`src/rtl/keypad_key_decoder.sv`:
```
// Keypad key decoder: debounces the raw active-low key bitmap from the row scanner
// and turns it into press / release / auto-repeat events with multi-key lockout.
module keypad_key_decoder #(
  parameter int N            = 4,
  parameter int KW           = 4,
  parameter int DEBOUNCE     = 20,
  parameter int REPEAT_DELAY = 2500,
  parameter int REPEAT_RATE  = 500
) (
  input  logic              clk_5000hz,
  input  logic              rst,
  input  logic [N*N-1:0]    keyboard_in,
  output logic [KW-1:0]     key_code,
  output logic              key_valid,
  output logic              key_release,
  output logic              key_held,
  output logic              key_multi
);

  localparam int NK = N * N;
  localparam int CW = 8;
  localparam int TW = 16;

  typedef enum logic [1:0] {
    IDLE   = 2'd0,
    HELD   = 2'd1,
    LOCKED = 2'd2
  } state_t;

  // True when exactly one key is down in the bitmap.
  function automatic logic is_single(input logic [NK-1:0] v);
    logic [NK-1:0] low_cleared;
    low_cleared = v & (v - NK'(1));
    return (v != '0) && (low_cleared == '0);
  endfunction

  function automatic logic [KW-1:0] bit_index(input logic [NK-1:0] v);
    logic [KW-1:0] idx;
    idx = '0;
    for (int i = 0; i < NK; i++) begin
      if (v[i]) begin
        idx = KW'(i);
      end else begin
        idx = idx;
      end
    end
    return idx;
  endfunction

  logic [NK-1:0] pressed_q, pressed_d;
  logic [NK-1:0] prev_q,    prev_d;
  logic [CW-1:0] cnt_q,     cnt_d;
  logic [TW-1:0] timer_q,   timer_d;
  state_t        state_q,   state_d;
  logic [KW-1:0] key_code_q,    key_code_d;
  logic          key_valid_q,   key_valid_d;
  logic          key_release_q, key_release_d;
  logic          key_held_q,    key_held_d;
  logic          key_multi_q,   key_multi_d;

  logic          stable_s;
  logic [NK-1:0] db_s;
  logic [NK-1:0] held_mask_s;

  // Sampling and the stable-run counter that qualifies a bitmap.
  always_comb begin
    pressed_d = ~keyboard_in;
    prev_d    = pressed_q;
    if (pressed_q != prev_q) begin
      cnt_d = '0;
    end else if (cnt_q == CW'(DEBOUNCE)) begin
      cnt_d = cnt_q;
    end else begin
      cnt_d = cnt_q + CW'(1);
    end
    stable_s    = (cnt_q == CW'(DEBOUNCE));
    db_s        = prev_q;
    held_mask_s = NK'(1) << key_code_q;
  end

  // Event FSM; db_s is only consulted while stable_s holds.
  always_comb begin
    state_d       = state_q;
    key_code_d    = key_code_q;
    key_valid_d   = 1'b0;
    key_release_d = 1'b0;
    key_held_d    = key_held_q;
    key_multi_d   = key_multi_q;
    timer_d       = timer_q;
    case (state_q)
      IDLE: begin
        if (stable_s && (db_s != '0)) begin
          if (is_single(db_s)) begin
            key_code_d  = bit_index(db_s);
            key_valid_d = 1'b1;
            key_held_d  = 1'b1;
            timer_d     = TW'(REPEAT_DELAY);
            state_d     = HELD;
          end else begin
            key_multi_d = 1'b1;
            state_d     = LOCKED;
          end
        end else begin
          state_d = IDLE;
        end
      end
      HELD: begin
        // Release is checked first so it beats a repeat expiring in the same cycle.
        if (stable_s && (db_s == '0)) begin
          key_release_d = 1'b1;
          key_held_d    = 1'b0;
          timer_d       = '0;
          state_d       = IDLE;
        end else if (stable_s && (db_s != held_mask_s)) begin
          key_held_d  = 1'b0;
          key_multi_d = 1'b1;
          timer_d     = '0;
          state_d     = LOCKED;
        end else if (REPEAT_DELAY != 0) begin
          if (timer_q <= TW'(1)) begin
            key_valid_d = 1'b1;
            timer_d     = TW'(REPEAT_RATE);
          end else begin
            timer_d = timer_q - TW'(1);
          end
        end else begin
          timer_d = timer_q;
        end
      end
      LOCKED: begin
        if (stable_s && (db_s == '0)) begin
          key_multi_d = 1'b0;
          state_d     = IDLE;
        end else begin
          state_d = LOCKED;
        end
      end
      default: begin
        key_held_d  = 1'b0;
        key_multi_d = 1'b0;
        timer_d     = '0;
        state_d     = IDLE;
      end
    endcase
  end

  // State and output registers with synchronous reset.
  always_ff @(posedge clk_5000hz) begin
    if (rst) begin
      pressed_q     <= '0;
      prev_q        <= '0;
      cnt_q         <= '0;
      timer_q       <= '0;
      state_q       <= IDLE;
      key_code_q    <= '0;
      key_valid_q   <= 1'b0;
      key_release_q <= 1'b0;
      key_held_q    <= 1'b0;
      key_multi_q   <= 1'b0;
    end else begin
      pressed_q     <= pressed_d;
      prev_q        <= prev_d;
      cnt_q         <= cnt_d;
      timer_q       <= timer_d;
      state_q       <= state_d;
      key_code_q    <= key_code_d;
      key_valid_q   <= key_valid_d;
      key_release_q <= key_release_d;
      key_held_q    <= key_held_d;
      key_multi_q   <= key_multi_d;
    end
  end

  assign key_code    = key_code_q;
  assign key_valid   = key_valid_q;
  assign key_release = key_release_q;
  assign key_held    = key_held_q;
  assign key_multi   = key_multi_q;

endmodule

```
`config.mk`:
```
export PLATFORM = ihp-sg13g2
export DESIGN_NAME = keypad_key_decoder
export DESIGN_NICKNAME = d
export VERILOG_FILES = /design/src/rtl/keypad_key_decoder.sv
export SDC_FILE = /design/constraint.sdc
export NUM_CORES = 1
export LEC_CHECK = 0
export BUFFER_PORTS_ARGS = -buffer_cell sg13g2_buf_2
export CAP_MARGIN = 30
export CORE_MARGIN = 25
export CORE_UTILIZATION = 59
export CTS_BUF_LIST = sg13g2_buf_8
export DETAILED_ROUTE_END_ITERATION = 7
export PLACE_DENSITY = 0.8
export SLEW_MARGIN = 5
export SYNTH_ARGS = -nofsm -noshare
export SYNTH_HDL_FRONTEND = slang
export SYNTH_SLANG_ARGS = --single-unit
```
`constraint.sdc`:
```
create_clock -name clk_5000hz -period 2.1 [get_ports clk_5000hz]
set_input_delay 0.21 -clock clk_5000hz [delete_from_list [all_inputs] [get_ports clk_5000hz]]
set_output_delay 0.21 -clock clk_5000hz [all_outputs]
set_load 0.03 [all_outputs]
```
`ihp-sg13g2_excerpts/config.mk`:
```
# From ihp-sg13g2/config.mk (excerpt)
# The design's config.mk overrides what is set with ?=.
export DONT_USE_CELLS += \
sg13g2_lgcp_1 \
sg13g2_sighold \
sg13g2_slgcp_1 \
sg13g2_dfrbp_2
export MIN_ROUTING_LAYER    ?= Metal2
export MAX_ROUTING_LAYER    ?= Metal5
```
`ihp-sg13g2_excerpts/tech.lef`:
```
# From ihp-sg13g2/lef/sg13g2_tech.lef (excerpt)
LAYER Metal2
  TYPE ROUTING ;
  DIRECTION VERTICAL ;
  PITCH 0.48 ;
  WIDTH 0.20 ;
END Metal2
LAYER Metal3
  TYPE ROUTING ;
  DIRECTION HORIZONTAL ;
  PITCH 0.42 ;
  WIDTH 0.20 ;
END Metal3
LAYER Metal4
  TYPE ROUTING ;
  DIRECTION VERTICAL ;
  PITCH 0.48 ;
  WIDTH 0.20 ;
END Metal4
LAYER Metal5
  TYPE ROUTING ;
  DIRECTION HORIZONTAL ;
  PITCH 0.42 ;
  WIDTH 0.20 ;
END Metal5
# From ihp-sg13g2/lef/sg13g2_stdcell.lef (excerpt)
SITE CoreSite
  CLASS CORE ;
  SIZE 0.48 BY 3.78 ;
END CoreSite
```
`ihp-sg13g2_excerpts/setRC.tcl`:
```
# From ihp-sg13g2/setRC.tcl (excerpt)
# Resistance in kohm and capacitance in pF, per um of wire. Final timing uses extracted values instead.
set_layer_rc -layer Metal2 -resistance 2.53519E-03 -capacitance 1.69121E-04
set_layer_rc -layer Metal3 -resistance 1.54329E-03 -capacitance 1.82832E-04
set_layer_rc -layer Metal4 -resistance 6.31424E-04 -capacitance 1.66454E-04
set_layer_rc -layer Metal5 -resistance 6.84051E-04 -capacitance 8.57431E-05
set_wire_rc -signal -resistance 2.07259E-03 -capacitance 1.73072E-04
set_wire_rc -clock -resistance 2.48603E-03 -capacitance 1.44812E-04
```
`ihp-sg13g2_excerpts/cells.lib`:
```
/* Excerpt of the cell library that the flow read, with its values unchanged. It holds, for a
   selection of cell families, the type with the most total area after synthesis of run 1. It also
   covers part of the worst setup path after layout of run 1. Some of that path's arcs have their
   delay table, with only the index points near the path's slews and loads. Other cells, attributes
   and tables are omitted. */
/* ihp-sg13g2/lib/sg13g2_stdcell_typ_1p20V_25C.lib */
library (sg13g2_stdcell_typ_1p20V_25C) {
  delay_model : table_lookup;
  capacitive_load_unit (1,pf);
  leakage_power_unit : "1pW";
  time_unit : "1ns";
  voltage_unit : "1V";
  nom_temperature : 25;
  nom_voltage : 1.2;
  operating_conditions (sg13g2_stdcell_typ_1p20V_25C) {
    process : 1;
    temperature : 25;
    voltage : 1.2;
  }
  lu_table_template (TIMING_DELAY_7x7ds1) {
    variable_1 : input_net_transition;
    variable_2 : total_output_net_capacitance;
  }
  cell (sg13g2_and2_1) {
    area : 9.072;
    pin (X) {
      direction : "output";
      function : "(A*B)";
      timing () {
        related_pin : "B";
        timing_sense : positive_unate;
        timing_type : combinational;
        cell_rise (TIMING_DELAY_7x7ds1) {
          index_1 ("0.0186, 0.0966");
          index_2 ("0.001, 0.0234, 0.039");
          values ( \
            "0.0708644, 0.139707, 0.183297", \
            "0.101782, 0.171414, 0.21506" \
          );
        }
      }
    }
    pin (A) {
      direction : "input";
      capacitance : 0.00254256;
    }
    pin (B) {
      direction : "input";
      capacitance : 0.00253612;
    }
  }
  cell (sg13g2_buf_1) {
    area : 7.2576;
    pin (X) {
      direction : "output";
      function : "A";
      timing () {
        related_pin : "A";
        timing_sense : positive_unate;
        timing_type : combinational;
        cell_fall (TIMING_DELAY_7x7ds1) {
          index_1 ("0.0186, 0.0966, 0.174");
          index_2 ("0.0234, 0.039, 0.0648");
          values ( \
            "0.107891, 0.142774, 0.200168", \
            "0.142136, 0.177085, 0.234525", \
            "0.163464, 0.198522, 0.256115" \
          );
        }
      }
    }
    pin (A) {
      direction : "input";
      capacitance : 0.00226339;
    }
  }
  cell (sg13g2_dfrbpq_1) {
    area : 48.9888;
    cell_leakage_power : 510.516;
    pin (Q) {
      direction : "output";
      function : "IQ";
    }
    pin (CLK) {
      direction : "input";
      capacitance : 0.00276968;
    }
    pin (D) {
      direction : "input";
      capacitance : 0.00141962;
    }
    pin (RESET_B) {
      direction : "input";
      capacitance : 0.00508666;
    }
    ff (IQ,IQN) {
      clear : "RESET_B'";
      clocked_on : "CLK";
      next_state : "D";
    }
  }
  cell (sg13g2_nand3_1) {
    area : 9.072;
    pin (Y) {
      direction : "output";
      function : "!(A*B*C)";
      timing () {
        related_pin : "B";
        timing_sense : negative_unate;
        timing_type : combinational;
        cell_fall (TIMING_DELAY_7x7ds1) {
          index_1 ("0.0186, 0.0966, 0.174");
          index_2 ("0.001, 0.0234, 0.039");
          values ( \
            "0.0533148, 0.188643, 0.281644", \
            "0.0793009, 0.223065, 0.316535", \
            "0.0964369, 0.254611, 0.349713" \
          );
        }
      }
    }
    pin (A) {
      direction : "input";
      capacitance : 0.00287977;
    }
    pin (B) {
      direction : "input";
      capacitance : 0.00300949;
    }
    pin (C) {
      direction : "input";
      capacitance : 0.00297917;
    }
  }
  cell (sg13g2_nor2_1) {
    area : 7.2576;
    cell_leakage_power : 82.9235;
    pin (Y) {
      direction : "output";
      function : "!(A+B)";
    }
    pin (A) {
      direction : "input";
      capacitance : 0.00304068;
    }
    pin (B) {
      direction : "input";
      capacitance : 0.00291906;
    }
  }
  cell (sg13g2_nor3_1) {
    area : 9.072;
    pin (Y) {
      direction : "output";
      function : "!(A+B+C)";
      timing () {
        related_pin : "C";
        timing_sense : negative_unate;
        timing_type : combinational;
        cell_fall (TIMING_DELAY_7x7ds1) {
          index_1 ("0.0966, 0.174, 0.3294");
          index_2 ("0.001, 0.0234");
          values ( \
            "0.0474234, 0.119443", \
            "0.0598103, 0.153787", \
            "0.0751983, 0.2049" \
          );
        }
      }
    }
    pin (A) {
      direction : "input";
      capacitance : 0.00301098;
    }
    pin (B) {
      direction : "input";
      capacitance : 0.00302226;
    }
    pin (C) {
      direction : "input";
      capacitance : 0.00289876;
    }
  }
  cell (sg13g2_o21ai_1) {
    area : 9.072;
    pin (Y) {
      direction : "output";
      function : "!((A1+A2)*B1)";
      timing () {
        related_pin : "A1";
        timing_sense : negative_unate;
        timing_type : combinational;
        cell_rise (TIMING_DELAY_7x7ds1) {
          index_1 ("0.0186, 0.0966");
          index_2 ("0.001, 0.0234");
          values ( \
            "0.0668415, 0.223627", \
            "0.0953483, 0.256032" \
          );
        }
      }
    }
    pin (A1) {
      direction : "input";
      capacitance : 0.00337155;
    }
    pin (A2) {
      direction : "input";
      capacitance : 0.0033406;
    }
    pin (B1) {
      direction : "input";
      capacitance : 0.00320963;
    }
  }
  cell (sg13g2_xnor2_1) {
    area : 14.5152;
    cell_leakage_power : 194.767;
    pin (Y) {
      direction : "output";
      function : "!(A^B)";
    }
    pin (A) {
      direction : "input";
      capacitance : 0.00562179;
    }
    pin (B) {
      direction : "input";
      capacitance : 0.00508831;
    }
  }
}
```
# Cells and area after synthesis of run 1, for the excerpt's cell types
synth_cells_by_type:
  columns: ["lib_cell", "count", "total_area_um2"]
  rows:
  - ["dfrbpq_1", 66, 3233.3]
  - ["nor2_1", 49, 355.6]
  - ["xnor2_1", 19, 275.8]
  - ["o21ai_1", 29, 263.1]
  - ["nor3_1", 19, 172.4]
  - ["nand3_1", 14, 127.0]
  - ["buf_1", 15, 108.9]
  - ["and2_1", 10, 90.7]
  - ["other types (28)", 225, 2474.5]
  - ["total", 446, 7101.3]

# Worst setup path after layout of run 1, arc by arc
# Loads are pin plus wire capacitance. Wire resistance can move a delay away from a plain table lookup.
layout_launch:
  path_kind: "flip-flop to flip-flop"
  launch_clock_arrival_ns: 0.2217
layout_arcs:
  columns: ["lib_cell", "arc", "edges", "input_wire_delay_ns", "input_slew_ns", "fanout", "output_load_pF", "arc_delay_ns", "out_arrival_ns"]
  rows:
  - ["dfrbpq_1", "CLK to Q", "rise to fall", 0.0000, 0.0276, 6, 0.0245, 0.2159, 0.4376]
  - ["buf_1", "A to X", "fall to fall", 0.0001, 0.0810, 5, 0.0309, 0.1518, 0.5895]
  - ["nor4_2", "D to Y", "fall to rise", 0.0006, 0.1017, 2, 0.0101, 0.1431, 0.7332]
  - ["nand2_1", "B to Y", "rise to fall", 0.0001, 0.1484, 2, 0.0103, 0.1176, 0.8510]
  - ["o21ai_1", "A1 to Y", "fall to rise", 0.0001, 0.0838, 1, 0.0040, 0.1123, 0.9633]
  - ["and4_1", "B to X", "rise to rise", 0.0000, 0.0830, 2, 0.0116, 0.1913, 1.1546]
  - ["and2_1", "B to X", "rise to rise", 0.0001, 0.0701, 3, 0.0144, 0.1326, 1.2874]
  - ["nand3_1", "B to Y", "rise to fall", 0.0001, 0.0695, 3, 0.0115, 0.1364, 1.4238]
  - ["buf_1", "A to X", "fall to fall", 0.0000, 0.1186, 8, 0.0438, 0.1934, 1.6173]
  - ["nor4_2", "B to Y", "fall to rise", 0.0004, 0.1407, 1, 0.0098, 0.1946, 1.8123]
  - ["nor3_1", "C to Y", "rise to fall", 0.0001, 0.1452, 1, 0.0048, 0.0697, 1.8821]
layout_path_end:
  arrival_ns: 1.8822
  required_ns: 2.2030
  slack_ns: 0.3208

==> results of run 1 <==
## power groups by stage
stage	Combinational (uW)	Sequential, uW	Clock (uW)
2_1_floorplan	125	1750	0
3_5_place_dp	137	1770	0
4_1_cts	138	1750	990
6_report	142	1750	971
5_1_grt	160	1750	1050
3_3_place_gp	131	1760	0
## kinds of logic (layout without fill, tap and decap cells)
logic type / count (synthesis) / count (layout) / synth area share [%]
compound gates: 74 / 74 / 10.7
xor+xnor: 25 / 25 / 5.11
buf+inv: 60 / 107 / 8.94
flops: 66 / 66 / 45.5
mux: 4 / 4 / 1.02
other cells: 1 / 66 / 0.102
simple gates: 216 / 216 / 28.6
## per-stage QoR
step	utilization (%)	worst slack, ns	instance area (sq um)
floorplan	-	0.563	7570
CTS	69.1	0.341	7970
global placement	65.0	0.380	7500
detailed placement	65.0	0.365	7500
finish	69.1	0.321	7970
global route	69.1	0.195	7970
## worst register-to-register path: cells and delay by family (launching register included)
family	cells	stage delay, ns
and+or+nand+nor	7	0.99
buffers and inverters	2	0.34
DFF	1	0.22
AOI/OAI and AO/OA	1	0.11
## path summary, 6_finish.rpt
path                   endpoint  slack [ns]  cells past startpoint
setup / recovery    key_code[2]        0.32                     10
hold / removal    pressed_q[14]         0.1                      2
setup reg to reg    key_code[2]        0.32                     10
hold reg to reg         db_s[0]        0.28                      1
## cell usage after synthesis, drive strengths merged (4+ instances only)
master	n	area (sq um)
or2	11	99.8
inv	23	125
nor2b	31	281
a21o	7	88.9
nor4	14	196
nand3	14	127
nand2b	10	90.7
nand4	12	131
a221oi	8	116
xnor2	19	276
a21oi	22	205
nand3b	9	114
nor3	22	221
buf	37	510
and2	10	90.7
mux2	4	72.6
xor2	6	87.1
nand2	21	160
a22oi	8	86.8
nor2	53	399
dfrbpq	66	3230
o21ai	29	263
## cells in the final DEF (no fill, tap or decap)
master,synthesis,layout
dfrbpq_1,66,66
tiehi,1,66
nor2_1,49,49
inv_1,23,37
nor2b_1,31,31
o21ai_1,29,29
buf_1,15,27
buf_2,4,26
a21oi_1,21,21
nand2_1,19,19
nor3_1,19,19
xnor2_1,19,19
buf_8,8,17
nand3_1,14,14
nand4_1,12,12
or2_1,11,11
nor4_1,10,10
and2_1,10,10
nand2b_1,10,10
nand3b_1,9,9
a22oi_1,8,8
a221oi_1,8,8
a21o_1,7,7
xor2_1,6,6
nor2_2,4,4
nor4_2,4,4
mux2_1,4,4
nor3_2,3,3
and3_1,3,3
or3_1,3,3
or4_1,2,2
nand2_2,2,2
and4_1,1,1
a21oi_2,1,1
## per-layer routing
metal / up-vias / track usage [%] / part of all wire (%)
Metal1: 1712 / - / -
Metal2: 1397 / 16.8 / 52
Metal3: 95 / 10.5 / 44
Metal4: 2 / 0.279 / 4.1
Metal5: - / 0 / 0.13
## state kept, by name (all words and copies together) (netlist names)
register / cells
key_valid: 1
key_release: 1
key_multi: 1
key_held: 1
cnt_q: 8
key_code: 4
pressed_q: 16
db_s: 16
timer_q: 16
state_q: 2
## area by class of cell
type                    count  area, sq um  share of cell area [%]
flip-flops and latches     66         3230                    40.6
multi-input cells         319         3230                    40.5
tie cells                  66          479                    6.01
repair buffers             53          432                    5.42
clock buffers              17          401                    5.03
inverters                  23          125                    1.57
clock inverters            14         76.2                   0.956
==> flow_summary.toml, run 1 <==
[status]
status = "finished with violations"
violations = "max-fanout violations"

[sta]
rsz0062_at_grt = "false"
period_minus_slack_ns = 1.78
setup_viol_count_final = 0
fmax_ghz = 0.562
finalClockSkew_ns = 0.00659
hold_viol_final = 0
hold-worst-slack_ns = 0.0970
drv_fanout = 1
relSlewSlack_pct = 87.5
fin_crit_sh_pct = 84.7
tns_ns = 0
worst_pin_slew_ns = 0.314
drv_slew = 0

[worst_setup_path]
required_ns = 2.20
cp-start-kind = "flop"
r2r-start = "db_s[12]"
crit_family = "simple AND/OR/NAND/NOR gates"
critPathKind = "reg -> reg"
cp_cell_sequence = "buf_1, nor4_2, nand2_1, o21ai_1, and4_1, and2_1, nand3_1, buf_1, nor4_2, nor3_1"
cp_data_arrival_time_ns = 1.88
critPathMaxFanout = 8
max_stage_delay_ns = 0.22
critical_path_buf_inv_count = 2
crit_path_end_kind = "flop"
critPathLaunch = "db_s[12]"
cp_slowest_cell = "dfrbpq_1"

[power_and_ir_drop]
combPwrFrac_pct = 4.9
leakage_uw = 0.261
peakVddDrop_mv = 3.54
power_frac_clock_pct = 33.9
p_per_area_nw_per_um2 = 359
power.switching_uw = 465
seqPwrFrac_pct = 61.1
fin_total_pwr_uw = 2860
internal_power_uw = 2400
p_sw_share_pct = 16.2

[clock_network]
clkSinkCount = 66
clkLatencyLatePin_ns = 0.22
clockBufferDepth = 2
cts_setup_buffers = 0
cts_tree = "done"
clkTransAtPathRegs_ns = 0.03
hold_buffers = 0
cts_buffers = 17
htree_levels = 4
cts-root-buf = "buf_8"
cts_resized = 0

[placed_design]
port_buffers = 25
dp.cells = 527
hpwl_um = 9240
gp_congestion = 0.476

[global_routing]
grt_first_pass_wirelength_um = 20200
grt_max_degree = 17
track_usage_pct = 6.73
overflow = 0
grt_pass1_vias = 3284
antenna_found_initial = 0

[floorplanning]
fp.dieH_um = 160
initial_core_util_pct = 61.6
ios = 26
nWellTaps = 0
fp.dieArea_sq_um = 25500
num_rows = 28
die_w_um = 160
core_area_sq_um = 11500

[layout]
synthToLayoutAreaGrowth_pct = 12.3
n_antenna_cell = 0
fill_cells = 567
drive_gt1_share_pct = 10.2
fin_nets = 564
fin_cells = 558

[drt]
vias_per_cell = 5.75
drtAntennaViolNets = 0
wirelength_um = 12000
dr.first_iter.drc_count = 251
metal4_length_um = 494
vias = 3206
post-route-drc-count = 0
drt-metal2-wl_um = 6190
dr.pass1.iters = 4
wl_per_cell_um = 21.4
dr_wl_metal3_um = 5260

[synthesis]
ys_ff_latch = 66
synth_cells = 446
synth_area_sq_um = 7100
synth_ff_type = "dfrbpq_1"
ys_types = 36
synth.avg_cell_area_sq_um = 15.9
yosysSeqAreaShare_pct = 45.5
yosysWarningCount = 1

[job]
maxCapViolCount = 0

[hold_path]
min-delay-start = "keyboard_in[14]"
hold_path_class = "in -> reg"
(Power assumes the default switching activity.)
==> run 2, diff against run 1 <==
==> constraint.sdc (replaced) <==
create_clock -name clk_5000hz -period 1.75 [get_ports clk_5000hz]
set_input_delay 0.175 -clock clk_5000hz [delete_from_list [all_inputs] [get_ports clk_5000hz]]
set_output_delay 0.175 -clock clk_5000hz [all_outputs]
set_load 0.03 [all_outputs]
==> flow_summary.toml, run 2 (same netlist as run 1, synthesis figures left out) <==
[status]
status = "finished with violations"
violations = "max-fanout violations"

[layout]
synthToLayoutAreaGrowth_pct = 13.7
final_core_util_pct = 70.0
final_common_cell = "tiehi"
drive_gt1_share_pct = 11.8
fin_nets = 575
fin_cells = 569
n_antenna_cell = 0
layout_common_cells = "tiehi (66), dfrbpq_1 (64), nor2_1 (48)"

[floorplanning]
initial_core_util_pct = 61.6
num_rows = 28
fp.dieArea_sq_um = 25500
core_area_sq_um = 11500
nWellTaps = 0
die_w_um = 160
fp.dieH_um = 160
ios = 26

[clock_network]
clkTransAtPathRegs_ns = 0.03
clockBufferDepth = 2
clkLatencyLatePin_ns = 0.22
hold_buffers = 0
clkSinkCount = 66
cts-root-buf = "buf_8"
cts_buffers = 17
htree_levels = 4
cts_tree = "done"

[sta]
finalClockSkew_ns = 0.00457
drv_fanout = 1
period_minus_slack_ns = 1.67
worst_slack_ns = 0.0787
setup_viol_count_final = 0
fmax_ghz = 0.598
relSlewSlack_pct = 88.2
drv_slew = 0
fin_crit_sh_pct = 95.5
hold_viol_final = 0
worst_pin_slew_ns = 0.295

[power_and_ir_drop]
peakVddDrop_mv = 7.00
fin_total_pwr_uw = 3450
leakage_uw = 0.254
p_per_area_nw_per_um2 = 427

[hold_path]
hold_path_class = "in -> reg"
min_path_cells = 2

[drt]
post-route-drc-count = 0
wirelength_um = 11900
vias = 3264
wl_per_cell_um = 20.9
dr.first_iter.drc_count = 312
dr.pass1.iters = 4
vias_per_cell = 5.74
drtAntennaViolNets = 0

[placed_design]
dp.cells = 533
place_ws_ns = 0.0743
port_buffers = 25
gp_congestion = 0.463
hpwl_um = 8980

[global_routing]
track_usage_pct = 6.68
grt_pass1_vias = 3282
overflow = 0
antenna_found_initial = 0
grt_first_pass_wirelength_um = 19900
grt_max_degree = 17

[worst_setup_path]
crit_path_end_kind = "flop"
cp_data_arrival_time_ns = 1.77
cp-start-kind = "flop"
critPathKind = "reg -> reg"
required_ns = 1.85
critPathMaxFanout = 8
rr_worst_depth = 9

[job]
maxCapViolCount = 0
[run 2: cell types whose count changed in the layout (fill, tap and decap cells not counted), sizes merged]
cell,change
buf,+11
[run 2: final timing paths]
check,startpoint,endpoint,slack (ns)
worst max-delay path,db_s[7],key_code[1],0.08
worst min-delay path,keyboard_in[14],pressed_q[14],0.06
worst max register to register,db_s[7],key_code[1],0.08
worst min register to register,timer_q[15],timer_q[15],0.27
[run 2: power breakdown]
group / switching [uW] / internal, uW
Combinational: 96.0 / 76.1
Clock: 446 / 729
Sequential: 25.9 / 2080
[run 2: what timing repair did]
| action | CTS | global route |
|---|---|---|
| endpoints found under the setup margin | 0 | 21 |
| setup buffers | 0 | 5 |
| resized for setup | 0 | 9 |
[run 2: metal layers]
metal   vias to the layer above  global-route usage, %  wire [um]  share of wire [%]
Metal2                     1441                   16.9       6170                 52
Metal4                        2                 0.0348        415                3.5
Metal1                     1733                      -          -                  -
Metal5                        -                      0         13               0.11
Metal3                       88                   10.5       5280                 44
[run 2: layout make-up]
cell class / instances / area [sq um]
clock inverter: 14 / 76.2
fill: 577 / 3460
tie: 66 / 479
multi-input combinational: 319 / 3230
clock buffer: 17 / 401
sequential: 66 / 3240
inverter: 23 / 125
timing repair buffer: 64 / 521
[run 2: worst max-delay path: stages (launching register included)]
cell and delay, ns:
dfrbpq_1 0.26, nor4_2 0.22, nand3_1 0.13, o21ai_1 0.11, and4_1 0.21, and2_1 0.14, nand3_1 0.12, buf_2 0.15
nand2b_1 0.13, a21oi_1 0.09
[run 2: metrics by stage]
stage               hold slack [ns]  cell area [sq um]  TNS, ns
finish                       0.0597               8070        0
global placement              0.269               7540        0
global route                 0.0374               8070  -0.0551
detailed placement            0.270               7540        0
CTS                          0.0462               8020        0
floorplan                     0.228               7570        0
==> run 3, diff against run 2 <==
==> config.mk (replaced) <==
export PLATFORM = ihp-sg13g2
export DESIGN_NAME = keypad_key_decoder
export DESIGN_NICKNAME = d
export VERILOG_FILES = /design/src/rtl/keypad_key_decoder.sv
export SDC_FILE = /design/constraint.sdc
export NUM_CORES = 1
export LEC_CHECK = 0
export BUFFER_PORTS_ARGS = -buffer_cell sg13g2_buf_4
export CORE_MARGIN = 25
export CORE_UTILIZATION = 59
export CTS_BUF_LIST = sg13g2_buf_8
export DETAILED_ROUTE_END_ITERATION = 7
export PLACE_DENSITY = 0.8
export SYNTH_ARGS = -nofsm -noshare
export SYNTH_HDL_FRONTEND = slang
export SYNTH_SLANG_ARGS = --single-unit
==> flow_summary.toml, run 3 (same netlist as run 1, synthesis figures left out) <==
[status]
status = "finished with violations"
violations = "max-fanout violations"

[sta]
fin_crit_sh_pct = 92.4
relSlewSlack_pct = 87.1
finalClockSkew_ns = 0.00496
setup_viol_count_final = 0
drv_fanout = 1
hold_viol_final = 0
worst_pin_slew_ns = 0.323
fmax_ghz = 0.618
worst_slack_ns = 0.133
drv_slew = 0
period_minus_slack_ns = 1.62

[global_routing]
antenna_found_initial = 0
grt_first_pass_wirelength_um = 19400
overflow = 0
grt_max_degree = 17
track_usage_pct = 6.52
grt_pass1_vias = 3213

[drt]
post-route-drc-count = 0
dr.first_iter.drc_count = 227
drtAntennaViolNets = 0
dr.max_layer_used = "Metal5"
drt-metal2-wl_um = 5810
wirelength_um = 11600
metal4_length_um = 600
vias_per_cell = 5.69
dr_wl_metal3_um = 5220
dr.pass1.iters = 4
wl_per_cell_um = 20.2
vias = 3274

[power_and_ir_drop]
fin_total_pwr_uw = 3460
peakVddDrop_mv = 4.53
leakage_uw = 0.254
p_per_area_nw_per_um2 = 419

[worst_setup_path]
critPathKind = "reg -> reg"
crit_path_end_kind = "flop"
r2r-start = "db_s[3]"
max_stage_delay_ns = 0.25
critPathMaxFanout = 7
required_ns = 1.83
cp_cell_sequence = "nor3_2, buf_1, nand4_1, a21o_1, a221oi_1, a21oi_2, buf_1, a21o_1, a221oi_1"
critPathLaunch = "db_s[3]"
cp_slowest_cell = "dfrbpq_1"
cp-start-kind = "flop"
cp_data_arrival_time_ns = 1.70

[clock_network]
clkSinkCount = 66
cts-root-buf = "buf_8"
cts_buffers = 17
clkTransAtPathRegs_ns = 0.03
clockBufferDepth = 2
cts_tree = "done"
hold_buffers = 0
htree_levels = 4
clkLatencyLatePin_ns = 0.23

[layout]
fin_cells = 575
layout_common_cells = "tiehi (66), dfrbpq_1 (64), nor2_1 (49)"
drive_gt1_share_pct = 10.8
final_common_cell = "tiehi"
fin_nets = 581
fill_cells = 537
synthToLayoutAreaGrowth_pct = 16.0
fin_area_sq_um = 8240
n_antenna_cell = 0

[placed_design]
place_area_sq_um = 7720
gp_congestion = 0.473
hpwl_um = 9040
place_ws_ns = 0.108
dp.cells = 539
port_buffers = 25

[floorplanning]
die_w_um = 160
nWellTaps = 0
fp.dieArea_sq_um = 25500
ios = 26
initial_core_util_pct = 61.6
fp.dieH_um = 160
core_area_sq_um = 11500
num_rows = 28

[job]
maxCapViolCount = 0

[hold_path]
hold_path_class = "in -> reg"
min-delay-start = "keyboard_in[14]"
run 3: changes by cell type in the layout (fill, tap and decap cells not counted), sizes merged:
cell  delta
buf      +6
run 3: final cells by class:
type | count | area [sq um] | area share (%)
timing repair buffer | 70 | 693 | 8.41
inverter | 23 | 125 | 1.52
tie | 66 | 479 | 5.81
multi-input combinational | 319 | 3230 | 39.2
sequential | 66 | 3240 | 39.3
clock inverter | 14 | 76.2 | 0.925
clock buffer | 17 | 401 | 4.87
run 3: power by group:
group          switching, uW  internal (uW)  total, uW
sequential              25.0           2080       2100
combinational           95.1           84.8        180
clock                    446            729       1180
total                    566           2890       3460
run 3: critical path, delay by kind of cell, from the launching register on:
family	cells	cell delay [ns]
compound gates	5	0.67
buf+inv	2	0.24
flops	1	0.25
simple gates	2	0.31
run 3: final timing paths:
| kind | depth (start not counted) | slack [ns] | to |
|---|---|---|---|
| max | 9 | 0.13 | timer_q[11] |
| min | 2 | 0.07 | pressed_q[14] |
| max reg2reg | 9 | 0.13 | timer_q[11] |
| min reg2reg | 1 | 0.27 | db_s[0] |
run 3: timing repair:
action                                  4_1_cts  5_1_grt
setup buffers                                 0        5
endpoints found under the setup margin        0       19
resized for setup                             0        6
run 3: routing by layer:
metal   GRT usage [%]  vias to the layer above
Metal5              0                        -
Metal4          0.331                        2
Metal3           10.4                       81
Metal2           16.1                     1438
Metal1              -                     1753
run 3: stage by stage:
step / utilization, % / hold WS, ns / TNS [ns]
after floorplan: - / 0.228 / 0
after global placement: 66.9 / 0.268 / 0
after detailed placement: 66.9 / 0.269 / 0
after CTS: 71.1 / 0.0605 / 0
after global routing: 71.5 / 0.0486 / -0.0131
final: 71.5 / 0.0732 / 0
